`config.mk`:
```
export PLATFORM = asap7
export DESIGN_NAME = bool_equiv_sweeper
export DESIGN_NICKNAME = d
export VERILOG_FILES = /design/src/rtl/bool_sweep_pkg.sv /design/src/rtl/sweep_vec_counter.sv /design/src/rtl/bool_equiv_sweeper.sv
export SDC_FILE = /design/constraint.sdc
export NUM_CORES = 1
export LEC_CHECK = 0
export BUFFER_PORTS_ARGS = -buffer_cell BUFx2_ASAP7_75t_R
export CORE_ASPECT_RATIO = 1.5
export CORE_MARGIN = 3
export CORE_UTILIZATION = 40
export CORNER = BC
export CTS_CLUSTER_DIAMETER = 25
export CTS_CLUSTER_SIZE = 10
export DETAILED_ROUTE_END_ITERATION = 10
export GPL_ROUTABILITY_DRIVEN = 0
export PLACE_DENSITY = 0.71
export RECOVER_POWER = 25
export SYNTH_ARGS = -nofsm -noshare
export SYNTH_HDL_FRONTEND = slang
export SYNTH_SLANG_ARGS = --single-unit
```
`constraint.sdc`:
```
# times in ps, capacitances in fF
create_clock -name clk -period 263 [get_ports clk]
set_input_delay 13.15 -clock clk [delete_from_list [all_inputs] [get_ports clk]]
set_output_delay 13.15 -clock clk [all_outputs]
set_load 3 [all_outputs]
```
`src/rtl/bool_sweep_pkg.sv`:
```
// bool_sweep_pkg: shared state encoding and settle-counter width for the sweeper.
package bool_sweep_pkg;
    localparam int SW = 4;
    typedef enum logic [2:0] {IDLE, DRIVE, SAMPLE, WAIT_STEP, DONE} state_t;
endpackage

```
`src/rtl/sweep_vec_counter.sv`:
```
// sweep_vec_counter: stimulus vector counter with all-ones detect, plus settle down-counter.
module sweep_vec_counter
    import bool_sweep_pkg::*;
#(
    parameter int N_IN = 2
) (
    input  logic            clk,
    input  logic            rst_n,
    input  logic            clr,
    input  logic            inc,
    input  logic            load,
    input  logic            dec,
    input  logic [SW-1:0]   load_val,
    output logic [N_IN-1:0] vec,
    output logic            last,
    output logic            zero
);
    logic [SW-1:0] settle;

    always_ff @(posedge clk or negedge rst_n) begin
        if (!rst_n) begin
            vec    <= '0;
            settle <= '0;
        end else begin
            vec    <= clr ? '0 : inc ? vec + 1'b1 : vec;
            settle <= load ? load_val : (dec && settle != '0) ? settle - 1'b1 : settle;
        end
    end

    assign last = &vec;
    assign zero = settle == '0;
endmodule

```
`src/rtl/bool_equiv_sweeper.sv`:
```
// bool_equiv_sweeper: exhaustive equivalence sweep of two combinational functions,
// counting mismatches and capturing the first failing vector.
module bool_equiv_sweeper
    import bool_sweep_pkg::*;
#(
    parameter int N_IN   = 2,
    parameter int SETTLE = 1,
    parameter int CW     = N_IN + 1
) (
    input  logic            clk,
    input  logic            rst_n,
    input  logic            start,
    input  logic            step_mode,
    input  logic            step,
    output logic [N_IN-1:0] vec_out,
    input  logic            s_a,
    input  logic            s_b,
    output logic            busy,
    output logic            done,
    output logic            equal,
    output logic [CW-1:0]   mismatch_cnt,
    output logic            first_valid,
    output logic [N_IN-1:0] first_vec
);
    localparam logic [SW-1:0] SLOAD = SW'(SETTLE - 1);

    state_t state;
    logic   step_q, last, zero, clr, inc, dec, diff;

    always_comb begin
        clr  = state == IDLE && start;
        inc  = (state == SAMPLE && !last && !step_q) || (state == WAIT_STEP && step);
        dec  = state == DRIVE;
        diff = s_a ^ s_b;
    end

    sweep_vec_counter #(.N_IN(N_IN)) u_cnt (
        .clk      (clk),
        .rst_n    (rst_n),
        .clr      (clr),
        .inc      (inc),
        .load     (clr || inc),
        .dec      (dec),
        .load_val (SLOAD),
        .vec      (vec_out),
        .last     (last),
        .zero     (zero)
    );

    always_ff @(posedge clk or negedge rst_n) begin
        if (!rst_n) begin
            state        <= IDLE;
            step_q       <= 1'b0;
            busy         <= 1'b0;
            done         <= 1'b0;
            equal        <= 1'b0;
            mismatch_cnt <= '0;
            first_valid  <= 1'b0;
            first_vec    <= '0;
        end else begin
            done <= 1'b0;
            case (state)
                IDLE: if (start) begin
                    mismatch_cnt <= '0;
                    first_valid  <= 1'b0;
                    first_vec    <= '0;
                    equal        <= 1'b0;
                    step_q       <= step_mode;
                    busy         <= 1'b1;
                    state        <= DRIVE;
                end
                DRIVE: if (zero) state <= SAMPLE;
                SAMPLE: begin
                    if (diff) begin
                        mismatch_cnt <= mismatch_cnt + CW'(1);
                        if (!first_valid) begin
                            first_vec   <= vec_out;
                            first_valid <= 1'b1;
                        end
                    end
                    // equal must already be valid in the done cycle, so fold in this sample
                    if (last) begin
                        state <= DONE;
                        done  <= 1'b1;
                        busy  <= 1'b0;
                        equal <= mismatch_cnt == '0 && !diff;
                    end else begin
                        state <= step_q ? WAIT_STEP : DRIVE;
                    end
                end
                WAIT_STEP: if (step) state <= DRIVE;
                DONE: state <= IDLE;
                default: state <= IDLE;
            endcase
        end
    end
endmodule

```
# ---- Word level (Yosys, flattened, before mapping)
# Cells that the tools add are included.
dict set report totals {
  output_inout_bits 11
  elab_cells 74
  input_bits 7
  ff_bits 19
}
dict set report classes {
  n_mux 27
  eq_ne 9
  bitwise 1
  add_sub_neg 3
  n_reduce_logical 24
}
# cell count
set op_table {}
lappend op_table {{2-to-1 mux 3 bit} 6}
lappend op_table {{2-to-1 mux 2 bit} 6}
lappend op_table {{!= test 2 bit (second input constant)} 6}
lappend op_table {{case mux 3 bit (4 select lines)} 1}
lappend op_table {{AND reduction 3 bit} 3}
lappend op_table {{2-to-1 mux 4 bit} 2}
lappend op_table {{2-to-1 mux 1 bit} 7}
lappend op_table {{== test 3 x 2 -> 1 bit (second input constant)} 2}
lappend op_table {{logical AND 1 bit} 6}
lappend op_table {{logical NOT 3 bit} 2}
lappend op_table {{case mux 1 bit (2 select lines)} 3}
lappend op_table {{case mux 3 bit (2 select lines)} 1}
lappend op_table {{nonzero test 2 bit} 3}
lappend op_table {{logical NOT 4 bit} 1}
lappend op_table {{case mux 2 bit (2 select lines)} 1}
lappend op_table {{AND reduction 2 bit} 2}
lappend op_table {{AND reduction 4 bit} 1}
lappend op_table {{nonzero test 4 bit} 1}
lappend op_table {{subtractor 4 x 1 -> 4 bit (second input constant)} 1}
lappend op_table {{adder 3 x 1 -> 3 bit (second input constant)} 1}
lappend op_table {{== test 3 x 1 -> 1 bit (second input constant)} 1}
lappend op_table {{logical NOT 1 bit} 3}
lappend op_table {{adder 2 x 1 -> 2 bit (second input constant)} 1}
lappend op_table {{logical OR 1 bit} 2}
lappend op_table {{bitwise XOR 1 bit} 1}

# ---- Longest topological paths before layout
# Gate-level depths: netlist of the first run.
dict set report depth {
  word_depth 7
  depth_mapped 5
}

# ---- Cells and area by module
# Synthesis of the first run repeated with hierarchy kept, for this count alone.
dict set report hier_totals {
  cells_unflattened 118
  area_unflattened_um2 16.213
}
# mod n_inst area_per_inst_um2 seq_area_each_um2 cells_each
set by_module_without_submodules {}
lappend by_module_without_submodules {bool_equiv_sweeper 1 10.935 4.928 80}
lappend by_module_without_submodules {sweep_vec_counter 1 5.278 2.274 38}

# ---- Worst setup path before layout of the first run
# No wires, ideal clock.
dict set report synth_timing {
  path_kind {register -> register}
  start {register state[1]}
  end {register u_cnt.settle[1]}
  synth_period_minus_slack_ps 153.6
  setup_time_ps 14.8
  n_path_buf 0
  arrival_time_ps 138.8
  slack_ps 109.4
  required_time_ps 248.2
  path_stages_with_launch 5
  cell_sequence {DFFASRHQNx1 > INVx2 > OR4x1 > OAI21x1 > AND3x2}
}
dict set report synth_via {
  elab_chain_len 6
  elab_cells_between_ends 13
  cone_classes {eq/ne (3); mux (1); reduce/logical (9)}
}
# element line
set synth_lines {}
lappend synth_lines {{from (decl)} bool_equiv_sweeper.sv:27} ;# state_t state;
lappend synth_lines {{from (signal assigned)} bool_equiv_sweeper.sv:88} ;# state <= step_q ? WAIT_STEP : DRIVE;
lappend synth_lines {{== test 3 x 2 -> 1 bit} bool_equiv_sweeper.sv:32} ;# inc = (state == SAMPLE && !last && !step_q) || (state == WAIT_STEP && step);
lappend synth_lines {{logical AND 1 bit (2 in a row)} bool_equiv_sweeper.sv:32}
lappend synth_lines {{logical OR 1 bit} bool_equiv_sweeper.sv:32}
lappend synth_lines {{logical OR 1 bit} bool_equiv_sweeper.sv:42} ;# .load (clr || inc),
lappend synth_lines {{2-to-1 mux 4 bit / nonzero test 2 bit (equally long branches)} n/a}
lappend synth_lines {{to (signal assigned)} sweep_vec_counter.sv:26} ;# settle <= load ? load_val : (dec && settle != '0) ? settle - 1'b1 : settle;
lappend synth_lines {{to (decl)} sweep_vec_counter.sv:18} ;# logic [SW-1:0] settle;
# Several ways; a longest one is shown, not always the timed one.
# A chain may end at the register's enable or synchronous reset.

# ---- Final worst setup path of the first run
# Same ends and word-level chain as after synthesis.

==> results.sh, run 1 <==
export IMPL_criticalPathCategory="register to register"
export IMPL_grt_max_degree=20
export IMPL_cp_end_kind="register"
export IMPL_tns_ps=0
export IMPL_synth_comb_area_leader="simple AND/OR/NAND/NOR gates"
export IMPL_yosys_top_cells_area="DFFASRHQNx1 (45%), INVx1 (4.9%), OA21x2 (4.5%)"
export IMPL_dp_cells=197
export IMPL_cts_root_buf="BUFx2"
export IMPL_synth_warnings=1
export IMPL_seq_power_share_pct=36.0
export IMPL_dr_total_vias=1127
export IMPL_cap_violations=0
export IMPL_synth_cells=112
export IMPL_area_growth_pct=22.35
export IMPL_io_pins=18
export IMPL_grt_pass1_wl_um=506
export IMPL_first_iter_violations=39
export IMPL_synth_commonest_cells="DFFASRHQNx1 (19), INVx1 (18), AND3x1 (7), NAND2x1 (7), OA21x2 (7)"
export IMPL_cp_start_kind="register"
export IMPL_synth_adder_area_share_pct=0
export IMPL_final_min_clock_period_ps=194.0
export IMPL_synth_cell_types=32
export IMPL_cts_tree="done"
export IMPL_synth_top_cell_by_area="DFFASRHQNx1"
export IMPL_vdd_drop_max_mv=8.221
export IMPL_grt_setup_unrepaired="no"
export IMPL_diodes=0
export IMPL_cts_max_path_buffers=2
export IMPL_initial_utilization_pct=42.73
export IMPL_cp_required_ps=286
export IMPL_combPwrFrac_pct=54.1
export IMPL_synth_most_common_cell="DFFASRHQNx1"
export IMPL_finalWirelength_um=300
export IMPL_tightestPinTransition_ps=75.74
export IMPL_fillers=227
export IMPL_rows=27
export IMPL_status="finished clean"
export IMPL_synth_compound_area_share_pct=19.07
export IMPL_avgSynthCellArea_um2=0.1427
export IMPL_die_h_um=13.74
export IMPL_grt_overflow_total=0
export IMPL_max_freq_mhz=5154
export IMPL_grt_total_usage_pct=2.488
export IMPL_power_leakage_nw=8.746
export IMPL_drc=0
export IMPL_wl_m2_um=110
export IMPL_grt_pass1_vias=1033
export IMPL_finalNetCount=157
export IMPL_synth_top_area_share_pct=45.07
export IMPL_clkTransAtPathRegs_ps=23
export IMPL_drive_gt1_share_pct=32.89
export IMPL_highest_layer="M5"
export IMPL_critPathArrivalTime_ps=217
export IMPL_reg2reg_slack_ps=69
export IMPL_internal_power_uw=301.7
export IMPL_p_per_area_nw_per_um2=27690
export IMPL_hold_viol=0
export IMPL_sw_frac_of_total_pct=44.28
export IMPL_htree_num_levels=1
export IMPL_relSlewSlack_pct=76.33
export IMPL_slew_viol_final=0
export IMPL_dr_pass1_iters=2
export IMPL_syn_area_um2=15.98
export IMPL_clock_latency_ps=33
export IMPL_dieArea_um2=153.3
export IMPL_p_switching_uw=239.7
export IMPL_synth_ff_type="DFFASRHQNx1"
export IMPL_final_setup_viol_count=0
export IMPL_m3_length_um=140
export IMPL_yosysSeqAreaShare_pct=45.07
export IMPL_p_clk_share_pct=9.9
export IMPL_route_m4_wl_um=33
export IMPL_skew_ps=2.429
export IMPL_ant_nets=0
export IMPL_pre_cts_ws_ps=70.95
export IMPL_synthSimpleGateAreaFrac_pct=24.73
export IMPL_cp_max_fo=13
export IMPL_async_flop_share_pct=100.0
export IMPL_cts_sinks=19
export IMPL_synthXorXnorAreaFrac_pct=2.190
export IMPL_min_path_type="primary input to register"
export IMPL_min_period_over_period_pct=73.77
export IMPL_port_buffer_count=17
export IMPL_ys_seq_elements=19
export IMPL_dp_hpwl_um=237.9
export IMPL_routedWlPerCell_um=1.478
export IMPL_cts_buffers=3
export IMPL_fin_ws_ps=68.99
export IMPL_coreArea_um2=37.40
export IMPL_die_width_um=11.16
export IMPL_final_cells=203
export IMPL_via_per_inst=5.552
## state kept, by name, indices dropped and copies added (netlist names)
signal,cells
step_q,1
u_cnt.settle,4
first_vec,2
state,3
mismatch_cnt,3
busy,1
u_cnt.vec,2
equal,1
first_valid,1
done,1
## routing by layer
| metal | up-vias | track usage, % |
|---|---|---|
| M1 | 434 | - |
| M2 | 614 | 5.424 |
| M3 | 60 | 4.413 |
| M4 | 19 | 1.366 |
| M5 | 0 | 1.016 |
| M6 | 0 | 0 |
| M7 | - | 0 |
## logic make-up (layout without fill, tap and decap cells)
kind of cell | Yosys count | count (layout)
XOR/XNOR | 2 | 2
flip-flops | 19 | 19
AND/OR/NAND/NOR | 39 | 39
other | 1 | 19
buffers and inverters | 24 | 43
AO/OA/AOI/OAI | 27 | 27
## per-stage QoR
stage | hold WS [ps] | util (%) | power (mW) | area, um^2
2_1_floorplan | -3.754 | - | 0.4553 | 16.77
3_3_place_gp | 23.05 | 51.11 | 0.4902 | 19.11
3_5_place_dp | 23.05 | 51.11 | 0.4929 | 19.11
4_1_cts | 1.267 | 52.28 | 0.5449 | 19.55
5_1_grt | 0.8109 | 52.28 | 0.5664 | 19.55
6_report | 1.593 | 52.28 | 0.5414 | 19.55
## cell usage in the layout, fill, tap and decap left out, types with 4 or more instances in the layout
cell         netlist  routed
BUFx2              0      23
DFFASRHQNx1       19      19
TIEHIx1            1      19
INVx1             18      18
AND3x1             7       7
NAND2x1            7       7
OA21x2             7       7
OR3x1              5       5
OA211x2            5       5
NOR2x1             4       4
OAI21x1            4       4
AO21x1             4       4
## critical path: stages, from the launching register on
cell and delay [ps]:
DFFASRHQNx1 75, INVx2 27, OR4x1 44, OAI21x1 13, AND3x2 21
## cell type report
cell class,instances,area (um^2),share of cell area (%)
well taps,54,1.575,8.054
clock buffers,4,0.2916,1.491
repair buffers,19,1.385,7.084
inverters,20,0.9185,4.698
tie cells,19,0.8311,4.251
flip-flops and latches,19,7.203,36.84
multi-input cells,68,7.348,37.58
## power groups by stage
stage / logic (mW) / registers [mW] / clock network [mW]
finish: 0.293 / 0.195 / 0.0537
global route: 0.309 / 0.199 / 0.0585
CTS: 0.296 / 0.195 / 0.0542
detailed placement: 0.294 / 0.198 / 0
global placement: 0.293 / 0.198 / 0
floorplan: 0.279 / 0.176 / 0
## what timing repair did
item | CTS | global route
resized for setup | 0 | 0
setup buffers | 0 | 0
hold endpoints to repair | 19 | 0
hold buffers | 2 | 0
## worst paths after layout
| check | startpoint | endpoint | cells after the start |
|---|---|---|---|
| hold / removal | step_mode | step_q$_DFFE_PN0P_ | 3 |
| setup / recovery | state[1]$_DFFE_PN0P_ | u_cnt.settle[1]$_DFFE_PN0P_ | 4 |
| max in group asynchronous | rst_n | u_cnt.settle[3]$_DFFE_PN0P_ | 3 |
| hold reg to reg | mismatch_cnt[2]$_DFFE_PN0P_ | mismatch_cnt[2]$_DFFE_PN0P_ | 1 |
| min in group asynchronous | rst_n | u_cnt.settle[1]$_DFFE_PN0P_ | 3 |
| setup reg to reg | state[1]$_DFFE_PN0P_ | u_cnt.settle[1]$_DFFE_PN0P_ | 4 |
(Power assumes the default switching activity.)
==> run 2: changes to the inputs <==
--- a/config.mk
+++ b/config.mk
@@ -5,6 +5,7 @@
 export SDC_FILE = /design/constraint.sdc
 export NUM_CORES = 1
 export LEC_CHECK = 0
+export ABC_AREA = 1
 export BUFFER_PORTS_ARGS = -buffer_cell BUFx2_ASAP7_75t_R
 export CORE_ASPECT_RATIO = 1.5
 export CORE_MARGIN = 3
@@ -14,7 +15,7 @@
 export CTS_CLUSTER_SIZE = 10
 export DETAILED_ROUTE_END_ITERATION = 10
 export GPL_ROUTABILITY_DRIVEN = 0
-export PLACE_DENSITY = 0.71
+export PLACE_DENSITY = 0.72
 export RECOVER_POWER = 25
 export SYNTH_ARGS = -nofsm -noshare
 export SYNTH_HDL_FRONTEND = slang
==> constraint.sdc (replaced) <==
# times in ps, capacitances in fF
create_clock -name clk -period 160 [get_ports clk]
set_input_delay 8 -clock clk [delete_from_list [all_inputs] [get_ports clk]]
set_output_delay 8 -clock clk [all_outputs]
set_load 3 [all_outputs]
==> run 2 against run 1 <==
The flow now finishes with violations (setup timing). Sequential share of layout area is 8.3 points lower. Global-route usage hardly changed. Non-clock buffer count is 20 higher. Combinational power grew to 2.8 times the previous value. First-iteration DRC count is 18% lower. Register-to-register slack worse by 72 ps. Power is 120% higher. Wire length is 11% higher. Critical endpoint unchanged.
==> results.sh, run 2 <==
export IMPL_synth_top_area_share_pct=38.35
export IMPL_relSlewSlack_pct=80.64
export IMPL_synthSimpleGateAreaFrac_pct=34.94
export IMPL_synth_commonest_cells="INVx1 (27), DFFASRHQNx1 (19), NOR2x1 (19), NAND2x1 (13), OAI21x1 (11)"
export IMPL_final_cell_area_um2=25.19
export IMPL_rows=30
export IMPL_routedWlPerCell_um=1.315
export IMPL_combPwrFrac_pct=68.5
export IMPL_synth_ff_type="DFFASRHQNx1"
export IMPL_final_min_clock_period_ps=162.9
export IMPL_fin_hold_ws_ps=2.165
export IMPL_hold_viol=0
export IMPL_path_buf_inv=1
export IMPL_htree_num_levels=1
export IMPL_cp_max_fo=4
export IMPL_cap_violations=0
export IMPL_initial_utilization_pct=41.68
export IMPL_cts_sinks=19
export IMPL_dieArea_um2=166.8
export IMPL_total_power_mw=1.178
export IMPL_clock_latency_ps=34
export IMPL_grt_overflow_total=0
export IMPL_syn_area_um2=18.78
export IMPL_criticalPathCategory="register to register"
export IMPL_finalWirelength_um=334
export IMPL_slowest_delay_ps=54
export IMPL_yosysSeqAreaShare_pct=38.35
export IMPL_cts_root_buf="BUFx2"
export IMPL_largest_register_ffs=4
export IMPL_die_h_um=14.39
export IMPL_diodes=0
export IMPL_pre_cts_ws_ps=-0.8495
export IMPL_grt_setup_unrepaired="yes"
export IMPL_via_per_inst=4.776
export IMPL_synth_warnings=1
export IMPL_cp_end_kind="register"
export IMPL_placed_area_um2=24.00
export IMPL_dr_total_vias=1213
export IMPL_finalNetCount=202
export IMPL_cts_max_path_buffers=2
export IMPL_critPathArrivalTime_ps=184
export IMPL_reg2reg_depth=6
export IMPL_fin_ws_ps=-2.904
export IMPL_layout_common_cells="BUFx2 (25), INVx1 (24), DFFASRHQNx1 (19), TIEHIx1 (19), NOR2x1 (17)"
export IMPL_p_switching_uw=589.7
export IMPL_vdd_drop_max_mv=17.43
export IMPL_cts_buffers=3
export IMPL_dr_pass1_iters=2
export IMPL_cp_depth=6
export IMPL_avgSynthCellArea_um2=0.1391
export IMPL_ys_seq_elements=19
export IMPL_ant_nets=0
export IMPL_startpoint="state[2]$_DFFE_PN0P_"
export IMPL_clkTransAtPathRegs_ps=23
export IMPL_cpMostUsedCell="NAND2x2"
export IMPL_synth_cells=135
export IMPL_min_path_type="primary input to asynchronous set/reset pin"
export IMPL_final_common_cell="BUFx2"
export IMPL_regArea_um2=7.203
export IMPL_seq_power_share_pct=24.1
export IMPL_synth_cell_types=23
export IMPL_synth_most_common_cell="INVx1"
export IMPL_dp_hpwl_um=292
export IMPL_failed_checks="setup timing"
export IMPL_area_growth_pct=34.16
export IMPL_synth_compound_area_share_pct=13.35
export IMPL_cp_start_kind="register"
export IMPL_reg_largest_list="u_cnt.settle: 4 flops, mismatch_cnt: 3 flops, state: 3 flops"
export IMPL_worstPathCellList="BUFx3, NAND2x2, NOR3x1, NOR2x2, NAND2x2, AOI21x1"
export IMPL_cp_required_ps=181
export IMPL_multi_input_area_um2=10.29
export IMPL_status="finished, violations left"
export IMPL_grt_total_usage_pct=2.535
export IMPL_yosys_top_cells_area="DFFASRHQNx1 (38%), NOR2x1 (8.9%), OAI21x1 (6.8%)"
export IMPL_cp_top_family="simple AND/OR/NAND/NOR gates"
export IMPL_cts_tree="done"
export IMPL_slowest_stage="DFFASRHQNx1"
export IMPL_p_clk_share_pct=7.5
export IMPL_skew_ps=2.195
export IMPL_min_period_over_period_pct=101.8
export IMPL_fillers=244
export IMPL_largest_register="u_cnt.settle"
export IMPL_tightestPinTransition_ps=61.94
export IMPL_synth_comb_area_leader="simple AND/OR/NAND/NOR gates"
export IMPL_synthXorXnorAreaFrac_pct=4.270
export IMPL_coreArea_um2=45.05
export IMPL_grt_max_degree=20
export IMPL_grt_pass1_vias=1233
export IMPL_die_width_um=11.59
export IMPL_io_pins=18
export IMPL_rr_startpoint="state[2]$_DFFE_PN0P_"
export IMPL_synth_top_cell_by_area="DFFASRHQNx1"
export IMPL_first_iter_violations=32
export IMPL_synth_adder_area_share_pct=0
export IMPL_power_leakage_nw=12.95
export IMPL_final_setup_viol_count=7
export IMPL_async_flop_share_pct=100.0
export IMPL_max_freq_mhz=6139
export IMPL_grt_pass1_wl_um=558
export IMPL_drive_gt1_share_pct=37.63
export IMPL_p_per_area_nw_per_um2=46760
export IMPL_final_util_pct=55.92
export IMPL_slew_viol_final=0
export IMPL_internal_power_uw=588.3
export IMPL_sw_frac_of_total_pct=50.06
export IMPL_port_buffer_count=17
export IMPL_drc=0
## run 2: final timing paths
| kind | slack (ps) | end |
|---|---|---|
| worst max-delay path | -3 | u_cnt.settle[1]$_DFFE_PN0P_ |
| worst min-delay path | 2 | u_cnt.vec[1]$_DFFE_PN0P_ |
| worst max register to register | -3 | u_cnt.settle[1]$_DFFE_PN0P_ |
| worst min register to register | 39 | busy$_DFFE_PN0P_ |
| max in group asynchronous | 144 | u_cnt.settle[1]$_DFFE_PN0P_ |
| min in group clk | 3 | state[1]$_DFFE_PN0P_ |
## run 2: final cells by class
class	instances	area share [%]
Multi-Input combinational cell	83	40.86
Tie cell	19	3.299
Clock buffer	4	1.157
Inverter	30	5.903
Tap cell	60	6.944
Sequential cell	19	28.59
Timing Repair Buffer	39	13.25
## run 2: power groups by stage
stage | Sequential [mW] | Combinational [mW] | Clock [mW]
floorplan | 0.296 | 0.602 | 0
global placement | 0.288 | 0.777 | 0
detailed placement | 0.290 | 0.788 | 0
CTS | 0.285 | 0.793 | 0.0907
global route | 0.288 | 0.848 | 0.0957
finish | 0.283 | 0.807 | 0.0878
## run 2: through the flow
stage          instances  setup TNS, ps
6_report             254         -9.372
3_3_place_gp         242              0
4_1_cts              251         -11.14
5_1_grt              254         -77.06
3_5_place_dp         242        -0.8495
2_1_floorplan        153         -87.84
## run 2: routing by layer
layer  GRT usage (%)  wire length, um  vias to the layer above
M6                 0                0                        0
M5            0.8895               10                        0
M3             5.641              185                       38
M7                 0                0                        -
M2             4.786              117                      661
M4            0.8753               21                       11
M1                 -                -                      503
## run 2: tightest hold or removal path: cells and delay by family
family / cells / cell delay (ps)
buffers and inverters: 3 / 54
## run 2: logic make-up after synthesis
| kind of cell | Yosys count |
|---|---|
| compound gates | 22 |
| xor+xnor | 5 |
| buf+inv | 32 |
| flops | 19 |
| other cells | 1 |
| simple gates | 56 |
## run 2: repair_timing
item / in CTS / in global routing
hold buffers: 4 / 0
pin swaps: 3 / 6
gates resized for setup: 0 / 5
endpoints found under the hold margin: 20 / 0
setup buffers: 1 / 3
setup endpoints to repair: 5 / 15
